==> config.mk <==
export PLATFORM = asap7
export DESIGN_NAME = tile_layer_sequencer
export DESIGN_NICKNAME = d
export VERILOG_FILES = /design/src/rtl/tile_layer_sequencer.sv
export SDC_FILE = /design/constraint.sdc
export NUM_CORES = 1
export LEC_CHECK = 0
export ABC_AREA = 1
export BUFFER_PORTS_ARGS = -buffer_cell BUFx2_ASAP7_75t_R
export CAP_MARGIN = 30
export CORE_ASPECT_RATIO = 0.6
export CORE_MARGIN = 2
export CORE_UTILIZATION = 54
export CORNER = WC
export CTS_BUF_LIST = BUFx4_ASAP7_75t_R BUFx8_ASAP7_75t_R
export CTS_CLUSTER_DIAMETER = 5
export CTS_CLUSTER_SIZE = 20
export DETAILED_ROUTE_END_ITERATION = 8
export PLACE_DENSITY = 0.8
export SLEW_MARGIN = 40
export SYNTH_ARGS = -nofsm -noshare
export SYNTH_HDL_FRONTEND = slang
export SYNTH_SLANG_ARGS = --single-unit
==> constraint.sdc <==
# times in ps, capacitances in fF
create_clock -name clk -period 490 [get_ports clk]
set_input_delay 49 -clock clk [delete_from_list [all_inputs] [get_ports clk]]
set_output_delay 49 -clock clk [all_outputs]
set_load 1 [all_outputs]
==> src/rtl/tile_layer_sequencer.sv <==
// tile_layer_sequencer: per-tile layer controller.
// Sequences each channel through compute, halo exchange and drain.
module tile_layer_sequencer #(
  parameter int CHANNEL_WIDTH  = 8,
  parameter int NEIGHBOR_COUNT = 8,
  parameter int TIMEOUT_CYCLES = 65535
) (
  input  logic                      clk,
  input  logic                      reset,
  input  logic                      start,
  input  logic [1:0]                bitwidth,
  input  logic [2:0]                kernel_size,
  input  logic [CHANNEL_WIDTH-1:0]  out_channels,
  output logic [1:0]                cfg_bitwidth,
  output logic [2:0]                cfg_kernel_size,
  output logic [CHANNEL_WIDTH-1:0]  channel_index,
  output logic                      compute_start,
  input  logic                      compute_done,
  output logic                      exch_start,
  input  logic [NEIGHBOR_COUNT-1:0] exch_done,
  output logic [NEIGHBOR_COUNT-1:0] neighbor_exchange_done,
  input  logic                      drain_done,
  output logic                      busy,
  output logic                      layer_done,
  output logic                      error
);

  localparam int WD_WIDTH = $clog2(TIMEOUT_CYCLES + 1);
  localparam logic [WD_WIDTH-1:0] WD_LAST = WD_WIDTH'(TIMEOUT_CYCLES - 1);
  localparam logic [NEIGHBOR_COUNT-1:0] ALL_ONES = '1;

  typedef enum logic [2:0] {
    IDLE,
    COMPUTE,
    EXCHANGE,
    DRAIN,
    RELEASE,
    ADVANCE
  } state_t;

  state_t state, state_n;

  logic [CHANNEL_WIDTH-1:0]  out_ch, out_ch_n, idx_n;
  logic [1:0]                bw_n;
  logic [2:0]                k_n;
  logic [NEIGHBOR_COUNT-1:0] mask_n, merged;
  logic                      cs_n, es_n, ld_n, err_n;
  logic [WD_WIDTH-1:0]       wd;
  logic                      cfg_ok, last, timeout, waiting;

  assign cfg_ok  = kernel_size[0] && (bitwidth != 2'd3)
                && (out_channels != '0);
  assign last    = channel_index == (out_ch - CHANNEL_WIDTH'(1));
  assign timeout = wd == WD_LAST;
  assign merged  = neighbor_exchange_done | exch_done;
  assign waiting = (state == COMPUTE) || (state == EXCHANGE)
                || (state == DRAIN);

  // next-state and registered-output decode
  always_comb begin
    state_n  = state;
    idx_n    = channel_index;
    bw_n     = cfg_bitwidth;
    k_n      = cfg_kernel_size;
    out_ch_n = out_ch;
    mask_n   = neighbor_exchange_done;
    cs_n     = 1'b0;
    es_n     = 1'b0;
    ld_n     = 1'b0;
    err_n    = error;
    unique case (state)
      IDLE: begin
        mask_n = '0;
        if (start) begin
          if (cfg_ok) begin
            bw_n     = bitwidth;
            k_n      = kernel_size;
            out_ch_n = out_channels;
            idx_n    = '0;
            err_n    = 1'b0;
            cs_n     = 1'b1;
            state_n  = COMPUTE;
          end else begin
            err_n = 1'b1;
          end
        end
      end
      COMPUTE: begin
        if (compute_done) begin
          if (cfg_kernel_size == 3'd1) begin
            mask_n  = ALL_ONES;
            state_n = DRAIN;
          end else begin
            es_n    = 1'b1;
            state_n = EXCHANGE;
          end
        end else if (timeout) begin
          err_n   = 1'b1;
          mask_n  = '0;
          state_n = IDLE;
        end
      end
      EXCHANGE: begin
        if (merged == ALL_ONES) begin
          mask_n  = merged;
          state_n = DRAIN;
        end else if (timeout) begin
          err_n   = 1'b1;
          mask_n  = '0;
          state_n = IDLE;
        end else begin
          mask_n = merged;
        end
      end
      DRAIN: begin
        if (drain_done) begin
          state_n = RELEASE;
        end else if (timeout) begin
          err_n   = 1'b1;
          mask_n  = '0;
          state_n = IDLE;
        end
      end
      RELEASE: begin
        mask_n  = '0;
        ld_n    = last;
        state_n = ADVANCE;
      end
      ADVANCE: begin
        if (last) begin
          state_n = IDLE;
        end else begin
          idx_n   = channel_index + CHANNEL_WIDTH'(1);
          cs_n    = 1'b1;
          state_n = COMPUTE;
        end
      end
      default: state_n = IDLE;
    endcase
  end

  // state and output registers
  always_ff @(posedge clk or posedge reset) begin
    if (reset) begin
      state                  <= IDLE;
      channel_index          <= '0;
      cfg_bitwidth           <= '0;
      cfg_kernel_size        <= '0;
      out_ch                 <= '0;
      neighbor_exchange_done <= '0;
      compute_start          <= 1'b0;
      exch_start             <= 1'b0;
      layer_done             <= 1'b0;
      error                  <= 1'b0;
      busy                   <= 1'b0;
    end else begin
      state                  <= state_n;
      channel_index          <= idx_n;
      cfg_bitwidth           <= bw_n;
      cfg_kernel_size        <= k_n;
      out_ch                 <= out_ch_n;
      neighbor_exchange_done <= mask_n;
      compute_start          <= cs_n;
      exch_start             <= es_n;
      layer_done             <= ld_n;
      error                  <= err_n;
      busy                   <= state_n != IDLE;
    end
  end

  // watchdog: cycles spent in the current wait state
  always_ff @(posedge clk or posedge reset) begin
    if (reset) begin
      wd <= '0;
    end else if (state_n != state) begin
      wd <= '0;
    end else if (waiting) begin
      wd <= wd + WD_WIDTH'(1);
    end
  end

endmodule

# [After elaboration in Yosys (flattened, before gate mapping)]
# Index checks and enable logic that the tools add are counted.
[op_classes] n_addsub=3 eq_ne=18 muxes=37 bitwise_logic=1 n_reduce_logical=16
[op_table] operator="$mux W8" n=9
[op_table] operator="$mux W16" n=2
[op_table] operator="$pmux W8 S4" n=1
[op_table] operator="$mux W3" n=6
[op_table] operator="$pmux W3 S6" n=1
[op_table] operator="$add A16 B1 Y16 const B" n=1
[op_table] operator="$eq A16 B16 Y1 const B" n=1
[op_table] operator="$pmux W8 S2" n=1
[op_table] operator="$mux W1" n=15
[op_table] operator="$ne A2 B2 Y1 const B" n=7
[op_table] operator="$add A8 B1 Y8 const B" n=1
[op_table] operator="$eq A8 B8 Y1" n=1
[op_table] operator="$eq A8 B8 Y1 const B" n=1
[op_table] operator="$or A8 B8 Y8" n=1
[op_table] operator="$reduce_bool A4 Y1" n=2
[op_table] operator="$reduce_bool A8 Y1" n=1
[op_table] operator="$sub A8 B1 Y8 const B" n=1
[op_table] operator="$eq A3 B1 Y1 const B" n=2
[op_table] operator="$eq A3 B2 Y1 const B" n=2
[op_table] operator="$eq A3 B3 Y1 const B" n=2
[op_table] operator="$reduce_and A3 Y1" n=2
[op_table] operator="$reduce_and A5 Y1" n=1
[op_table] operator="$pmux W1 S4" n=1
[op_table] operator="$reduce_and A4 Y1" n=1
[op_table] operator="9 further kinds" n=12
[word_totals] reg_bits=53 inputBits=26 output_inout_bits=26 wordCells=87

# [Longest topological paths before layout]
# Gate-level depths: netlist of the first run.
[logic_depth] word_depth=8 depth_mapped=11 ltp_nobuf=11

# [Worst setup path after synthesis of the first run]
# Ideal clock, no wire load.
[synth_timing] path_kind="reg-to-reg" start="register out_ch[1]" end="register wd[13]" setup_ps=12.9 t_arrival_ps=512.5 t_required_ps=477.1 path_slack_ps=-35.4 stages_incl_launch_ff=12 path_buffers=1 synth_period_minus_slack_ps=525.4 path_cell_list="DFFASRHQNx1 > NAND2x2 > INVx2 > NAND2x1 > NAND2x1 > XOR2x2 > OAI21x1 > NOR3x2 > OAI21x1 > OAI21x1 > BUFx12f > NOR2x2"
[synth_via] elab_chain_cells=6 word_cells_on_any_way=7 classes_between="add/sub: 1; eq/ne: 2; mux: 3; reduce/logical: 1"
[synth_lines] element="start, declared" line="43" rtl="logic [CHANNEL_WIDTH-1:0] out_ch, out_ch_n, idx_n;"
[synth_lines] element="start signal, assigned" line="161" rtl="out_ch <= out_ch_n;"
[synth_lines] element="$sub A8 B1 Y8 (*)" line="53" rtl="assign last = channel_index == (out_ch - CHANNEL_WIDTH'(1));"
[synth_lines] element="$eq A8 B8 Y1 (*)" line="53"
[synth_lines] element="$mux W1 (*)" line="130" rtl="if (last) begin"
[synth_lines] element="$pmux W3 S6 (*)" line="71" rtl="unique case (state)"
[synth_lines] element="via state_n[0]" line="41" rtl="state_t state, state_n;"
[synth_lines] element="$ne A3 B3 Y1 (*)" line="175" rtl="end else if (state_n != state) begin"
[synth_lines] element="$mux W16 or $reduce_bool A2 Y1 (tied branches)"
[synth_lines] element="end signal, assigned" line="178" rtl="wd <= wd + WD_WIDTH'(1);"
[synth_lines] element="end, declared" line="48" rtl="logic [WD_WIDTH-1:0] wd;"
# The timed path passes the listed nets; every way through them passes the cells marked *.
# A chain may end at the register's enable or synchronous reset.

# [Final worst setup path of the first run]
[layout_timing] start="register out_ch[1]" end="register wd[5]"
# The elaborated chain is that of the path after synthesis.

==> results of run 1 <==
logic make-up (layout without fill, tap and decap cells):
group           after synthesis  in the layout  share of synthesized area
compound gates               77             77                     0.1662
buf+inv                      77            162                    0.07765
simple gates                149            149                     0.2880
xor+xnor                     23             23                    0.07249
other cells                   1             53                  0.0008596
flops                        53             53                     0.3948
synthesized netlist by cell type:
library cell  count
AND2x2           16
AND3x1           21
AO21x1           23
AOI211x1          1
AOI21x1          12
BUFx12f           1
BUFx2             5
BUFx3             2
BUFx6f            1
DFFASRHQNx1      53
INVx1            66
INVx2             2
NAND2x1          36
NAND2x2           3
NAND3x1           4
NOR2x1           44
NOR2x2           11
NOR3x1            4
NOR3x2            1
OA21x2           10
OAI21x1          23
OAI22x1           8
OR2x2             4
OR3x1             4
OR4x1             1
TIEHIx1           1
XNOR2x2           4
XOR2x2           19
registers in the layout, summed over array words and instances, names as in the netlist, 2 cells and up:
| register | flops |
|---|---|
| state | 3 |
| neighbor_exchange_done | 8 |
| cfg_bitwidth | 2 |
| wd | 16 |
| cfg_kernel_size | 3 |
| out_ch | 8 |
| channel_index | 8 |
timing repair:
| item | 4_1_cts | 5_1_grt |
|---|---|---|
| setup endpoints to repair | 9 | 32 |
| resized for setup | 1 | 0 |
| setup buffers | 0 | 1 |
| endpoints found under the hold margin | 20 | 0 |
| hold buffers | 6 | 0 |
stage by stage:
stage / cell area, µm² / worst slack (ps) / total power, mW
floorplan: 53.23 / -34.59 / 0.3527
global placement: 59.75 / 3.895 / 0.3982
detailed placement: 59.76 / -0.2617 / 0.4020
CTS: 61.02 / -0.9089 / 0.4538
global route: 61.16 / -22.72 / 0.4744
finish: 61.16 / -5.808 / 0.4551
tightest hold or removal path, cell delays in order:
cell and delay [ps]:
BUFx2 23, AND3x1 22, AO21x1 26
layer usage:
| metal | track usage | vias up | wire length, µm |
|---|---|---|---|
| M1 | - | 1401 | - |
| M2 | 0.1638 | 1928 | 430 |
| M3 | 0.1020 | 194 | 399 |
| M4 | 0.02928 | 24 | 124 |
| M5 | 0.009378 | 0 | 16 |
| M6 | 0 | 0 | 0 |
| M7 | 0 | - | 0 |
path summary, 6_finish.rpt:
| check | startpoint | endpoint | slack [ps] | cells past startpoint |
|---|---|---|---|---|
| min reg2reg | neighbor_exchange_done[4] | neighbor_exchange_done[4] | 82 | 1 |
| max | out_ch[1] | wd[5] | -6 | 10 |
| min | kernel_size[1] | cfg_kernel_size[1] | 4 | 3 |
| min in group asynchronous | reset | out_ch[4] | 21 | 3 |
| max reg2reg | out_ch[1] | wd[5] | -6 | 10 |
| max in group asynchronous | reset | cfg_bitwidth[0] | 335 | 4 |
final cells by class:
class,instances,area share
Inverter,68,0.04982
Timing Repair Buffer,86,0.1058
Tie cell,53,0.03790
Multi-Input combinational cell,249,0.4391
Sequential cell,53,0.3285
Clock inverter,1,0.001430
Tap cell,54,0.02574
Clock buffer,7,0.01168
power breakdown:
group          leakage, nW  switching, mW  internal [mW]  total (mW)
Sequential             108         0.0200          0.111       0.131
Clock                 13.0         0.0310         0.0210      0.0520
Combinational          508          0.155          0.116       0.272
==> results.ini, run 1 <==
[sta]
period_share = 1.012
fmax_mhz = 2017
fin_setup_tns_ps = -37.05
finalHoldViolCount = 0
rsz0062_at_grt = yes
setup_viol = 14
skew_ps = 7.236
tightest_slew_ps = 173.8
slew_viol_final = 0
fin_crit_ps = 495.8
finalWorstSetupSlack_ps = -5.808
slew_headroom = 0.4569
whs_ps = 4.459

[global_routing]
track_usage = 0.06209
grt_pass1_vias = 3152
grt_pass1_wl_um = 1562
grt_max_degree = 37
overflow = 0

[routing]
drtIter0Drc = 56
viasPerCell = 6.212
drcViolationCount = 0
vias = 3547
wire_per_inst_um = 1.701
routed_wl_um = 971
ant_nets = 0
firstDrtPassIters = 3

[floorplanning]
dieArea_um2 = 190.4
io_pins = 52
rows = 27
core_um2 = 90.94
initial_utilization = 0.5596
die_y_um = 11.52
die_w_um = 16.53

[worst_setup_path]
timing.critical_path.mode_cell = OAI21x1
crit_slowest_cell = DFFASRHQNx1
critPathMaxFanout = 9
arrival_ps = 555
crit_buf_inv = 1
path_delay_family = simple AND/OR/NAND/NOR gates
critPathRequiredTime_ps = 549
crit_type = reg -> reg
endpoint_kind = flop
path_cells = NAND2x2, NOR3x1, AOI21x1, NAND2x1, OAI21x1, NOR3x2, OAI21x1, OAI21x1, BUFx6f, NOR2x1
critPathLaunchType = flop
max_stage_delay_ps = 115

[cts]
cts_num_sinks = 53
clk_path_buf_depth = 2
cts.reportedPaths.clkPinSlew_ps = 44
cts_inserted_buffers = 5
cts_tree = built
clk_latency_ps = 86
cts_max_level = 2
cts_root_buffer = BUFx4

[run]
cap_violations = 0

[pwr]
ir_drop_v = 0.002609
leakage_nw = 629.5
p_per_area_mw_per_mm2 = 7441

[place]
gp_congestion = 0.5528
io_buffers = 51
dp.cells = 556
dp_hpwl_um = 808.5

[run_status]
status = finished with violations
violations = negative setup slack

[cells_and_area]
drive_gt1_frac = 0.3230
nets = 542
regArea_um2 = 20.09
mostFrequentLayoutCell = BUFx2
fillCellCount = 513
antenna_cells = 0
syn2layout_area_growth_pct = 20.20
stdcell_count = 571
fin_util = 0.6726
layout_common_cells = BUFx2, INVx1, DFFASRHQNx1, TIEHIx1, NOR2x1
multi_input_area_um2 = 26.86

[yosys]
yosys_warnings = 1
yosysTopAreaCell = DFFASRHQNx1
syn_area_um2 = 50.88
synth_seq_cells = 53
postSynthAreaPerCell_um2 = 0.1339
yosys.cell_types.count = 28
synth-seq-area-share = 0.3948
ys_top_cells_by_area = DFFASRHQNx1, NOR2x1, NAND2x1
syn_inst = 380
netlist.area_leader.share = 0.3948

[min_path]
min_path_type = in -> reg

No activity file was read; power rests on OpenSTA's default activity.
==> run 2: changes to the inputs <==
- RECOVER_POWER: default -> 25
==> results.ini, run 2 (synthesis results as in run 1) <==
[run_status]
status = finished with violations
violations = max-slew violations, negative setup slack

[worst_setup_path]
crit_path_start = out_ch[1]
critPathRequiredTime_ps = 549
r2r-end = wd[5]
crit_type = reg -> reg
arrival_ps = 555
reg2reg_from = out_ch[1]
r2r_setup_slack_ps = -6
ff2ff_path_depth = 10
critPathLaunchType = flop
crit_end = wd[5]
critPathMaxFanout = 9
endpoint_kind = flop

[sta]
period_share = 1.012
fmax_mhz = 2017
fin_setup_tns_ps = -37.05
setup_viol = 14
finalHoldViolCount = 0
rsz0062_at_grt = yes
slew_headroom = -0.5140
slew_viol_final = 37
fin_crit_ps = 495.8
finalWorstSetupSlack_ps = -5.808
tightest_slew_ps = 484.5
skew_ps = 7.236

[floorplanning]
core_um2 = 90.94
dieArea_um2 = 190.4
initial_utilization = 0.5596
die_w_um = 16.53
io_pins = 52
rows = 27
die_y_um = 11.52

[cells_and_area]
fillCellCount = 513
antenna_cells = 0
layout_common_cells = BUFx2, INVx1, DFFASRHQNx1, TIEHIx1, NOR2x1
multi_input_area_um2 = 26.86
nets = 542
mostFrequentLayoutCell = BUFx2
regArea_um2 = 20.09
syn2layout_area_growth_pct = 20.14
drive_gt1_frac = 0.3211
fin_util = 0.6723
largest_register_ffs = 16
largest_register = wd

[min_path]
holdPathStages = 3
min_path_type = in -> reg

[routing]
drtIter0Drc = 56
routed_wl_um = 971
drcViolationCount = 0
firstDrtPassIters = 3
viasPerCell = 6.212
vias = 3547
ant_nets = 0
wire_per_inst_um = 1.701

[cts]
cts_num_sinks = 53
cts.reportedPaths.clkPinSlew_ps = 44
cts_inserted_buffers = 5
clk_latency_ps = 86
cts_max_level = 2
clk_path_buf_depth = 2
cts_tree = built
cts_root_buffer = BUFx4

[pwr]
ir_drop_v = 0.002609
leakage_nw = 628.8
p_per_area_mw_per_mm2 = 7445

[place]
dp_hpwl_um = 808.5
gp_congestion = 0.5528
io_buffers = 51

[global_routing]
grt_pass1_wl_um = 1562
track_usage = 0.06209
grt_pass1_vias = 3152
overflow = 0
grt_max_degree = 37

[run]
cap_violations = 0

-- run 2: worst min-delay path by stage --
| stage | from | to | slack [ps] |
|---|---|---|---|
| 2_1_floorplan | out_channels[6] | out_ch[6] | 60 |
| 3_3_place_gp | neighbor_exchange_done[4] | neighbor_exchange_done[4] | 83 |
| 3_5_place_dp | neighbor_exchange_done[4] | neighbor_exchange_done[4] | 83 |
| 4_1_cts | kernel_size[1] | cfg_kernel_size[1] | 4 |
| 5_1_grt | kernel_size[1] | cfg_kernel_size[1] | 1 |
| 6_report | kernel_size[1] | cfg_kernel_size[1] | 4 |
-- run 2: area by class of cell --
class	count	share of cell area
clock buffer	7	0.01169
tie	53	0.03792
multi-input combinational	249	0.4393
inverter	68	0.04937
sequential	53	0.3286
timing repair buffer	86	0.1059
clock inverter	1	0.001431
tap	54	0.02576
-- run 2: routing by layer --
layer  GRT usage  vias up  wire length [µm]
M7             0        -                 0
M6             0        0                 0
M5      0.009378        0                16
M4       0.02928       24               124
M3        0.1020      194               399
M2        0.1638     1928               430
M1             -     1401                 -
-- run 2: per-stage QoR --
step	cell area [µm²]	power, mW	hold WS (ps)	worst slack, ps	instances
2_1_floorplan	53.23	0.3527	59.59	-34.59	432
5_1_grt	61.13	0.4744	1.350	-22.72	571
4_1_cts	61.02	0.4538	3.900	-0.9089	570
6_report	61.13	0.4552	4.459	-5.808	571
3_3_place_gp	59.75	0.3982	82.78	3.895	556
3_5_place_dp	59.76	0.4020	82.70	-0.2617	556
-- run 2: timing repair --
action / CTS / global route
setup endpoints to repair: 9 / 32
setup buffers: 0 / 1
gates resized for setup: 1 / 0
hold buffers: 6 / 0
endpoints found under the hold margin: 20 / 0
-- run 2: critical path, stage by stage, from the launching register on --
cell	delay [ps]
DFFASRHQNx1	115
NAND2x2	58
NOR3x1	50
AOI21x1	31
NAND2x1	21
OAI21x1	22
NOR3x2	39
OAI21x1	29
OAI21x1	29
BUFx6f	46
NOR2x1	20
-- run 2: where the power goes --
part,internal (mW),switching (mW),total (mW)
clock,0.0210,0.0310,0.0520
sequential,0.111,0.0200,0.131
combinational,0.116,0.155,0.272
total,0.248,0.206,0.455
==> run 3: changes to the inputs <==
- SETUP_SLACK_MARGIN: default -> 5.0
==> results.ini, run 3 (synthesis results as in run 1) <==
[run_status]
status = finished with violations
violations = max-slew violations, negative setup slack

[floorplanning]
die_y_um = 11.52
die_w_um = 16.53
core_um2 = 90.94
rows = 27
io_pins = 52
initial_utilization = 0.5596
dieArea_um2 = 190.4

[cts]
clk_path_buf_depth = 2
cts_max_level = 2
cts_num_sinks = 53
cts.reportedPaths.clkPinSlew_ps = 44
cts_tree = built
cts_inserted_buffers = 5
cts_root_buffer = BUFx4
clk_latency_ps = 86

[place]
dp_hpwl_um = 808.5
gp_congestion = 0.5528
io_buffers = 51
dp_slack_ps = -0.2617

[cells_and_area]
drive_gt1_frac = 0.3256
antenna_cells = 0
largest_register_ffs = 16
syn2layout_area_growth_pct = 20.54
largest_register = wd
mostFrequentLayoutCell = BUFx2
fin_util = 0.6745
fillCellCount = 509
layout_common_cells = BUFx2, INVx1, DFFASRHQNx1, TIEHIx1, NOR2x1
nets = 544

[global_routing]
grt_pass1_vias = 3167
grt_pass1_wl_um = 1574
overflow = 0
grt_max_degree = 37
track_usage = 0.06266

[pwr]
p_sw_uw = 208.6
ir_drop_v = 0.002558
p_per_area_mw_per_mm2 = 7482
pwr-share-comb = 0.601
leakage_nw = 632.0
swShare = 0.4546
power_frac_seq = 0.286
internal_power_uw = 249.7
power.share.clock = 0.113

[routing]
wl_m2_um = 427
firstDrtPassIters = 3
routed_wl_um = 981
drcViolationCount = 0
viasPerCell = 6.274
dr_wl_m3_um = 402
ant_nets = 0
wire_per_inst_um = 1.712
drtIter0Drc = 44
wl_m4_um = 134
vias = 3595

[sta]
period_share = 1.009
slew_viol_final = 37
tightest_slew_ps = 482.4
slew_headroom = -0.5076
fmax_mhz = 2022
finalHoldViolCount = 0
fin_crit_ps = 494.6
setup_viol = 12
skew_ps = 6.820
rsz0062_at_grt = yes
finalWorstSetupSlack_ps = -4.649

[worst_setup_path]
critPathLaunchType = flop
arrival_ps = 554
crit_type = reg -> reg
max_stage_delay_ps = 102
critPathMaxFanout = 9
endpoint_kind = flop
path_cells = BUFx3, NAND2x2, XOR2x2, NAND2x1, AOI21x1, NAND2x1, NOR3x2, OAI21x1, OAI21x1, BUFx6f, NOR2x1
crit_buf_inv = 2
critPathRequiredTime_ps = 549
path_delay_family = simple AND/OR/NAND/NOR gates
crit_slowest_cell = DFFASRHQNx1

[run]
cap_violations = 0

[min_path]
min_path_type = in -> reg

[run 3: cell count changes in the layout (fill, tap and decap cells not counted)]
cell     change
INVx2        +2
BUFx3        +1
NAND2x1      +1
INVx1        -2
[run 3: power groups by stage]
stage               registers (mW)  clock network, mW  logic (mW)
floorplan                    0.135                  0       0.218
global placement             0.133                  0       0.265
detailed placement           0.134                  0       0.268
CTS                          0.131             0.0528       0.273
global route                 0.133             0.0557       0.289
finish                       0.131             0.0519       0.276
[run 3: layout make-up]
class                   count  area, µm²  share of cell area
clock buffers               7     0.7144             0.01165
clock inverters             1    0.08748            0.001426
inverters                  68      3.047             0.04968
multi-input cells         250      26.94              0.4393
flip-flops and latches     53      20.09              0.3275
well taps                  54      1.575             0.02567
tie cells                  53      2.318             0.03779
repair buffers             87      6.561              0.1070
[run 3: path summary, 6_finish.rpt]
path	start	endpoint	slack, ps	depth (start not counted)
setup / recovery	out_ch[1]	wd[5]	-5	11
hold reg to reg	neighbor_exchange_done[4]	neighbor_exchange_done[4]	82	1
hold / removal	kernel_size[1]	cfg_kernel_size[1]	5	3
setup reg to reg	out_ch[1]	wd[5]	-5	11
min in group asynchronous	reset	out_ch[4]	115	3
max in group asynchronous	reset	cfg_bitwidth[0]	168	4
[run 3: tightest hold or removal path, cell delays in order]
cell	delay [ps]
BUFx2	23
AND3x1	22
AO21x1	26
[run 3: metrics by stage]
| stage | instances | power [mW] | hold slack, ps | TNS, ps | cell area [µm²] |
|---|---|---|---|---|---|
| after floorplan | 432 | 0.3527 | 59.59 | -453.2 | 53.23 |
| after global placement | 556 | 0.3982 | 82.78 | 0 | 59.75 |
| after detailed placement | 556 | 0.4020 | 82.70 | -0.2617 | 59.76 |
| after CTS | 572 | 0.4568 | 3.900 | 0 | 61.19 |
| after global routing | 573 | 0.4777 | 1.350 | -225.4 | 61.34 |
| final | 573 | 0.4589 | 4.735 | -25.43 | 61.34 |
[run 3: per-layer routing]
layer / GRT usage / vias up / share of wire
M7: 0 / - / 0
M6: 0 / 0 / 0
M5: 0.009378 / 0 / 0.016
M4: 0.02847 / 25 / 0.14
M3: 0.1024 / 207 / 0.41
M2: 0.1668 / 1957 / 0.44
M1: - / 1406 / -
[run 3: what timing repair did]
action	4_1_cts	5_1_grt
endpoints found under the setup margin	17	33
gates resized for setup	1	2
gates cloned	1	0
hold endpoints to repair	20	0
hold buffers	6	0
pin swaps	0	0
setup buffers	1	1
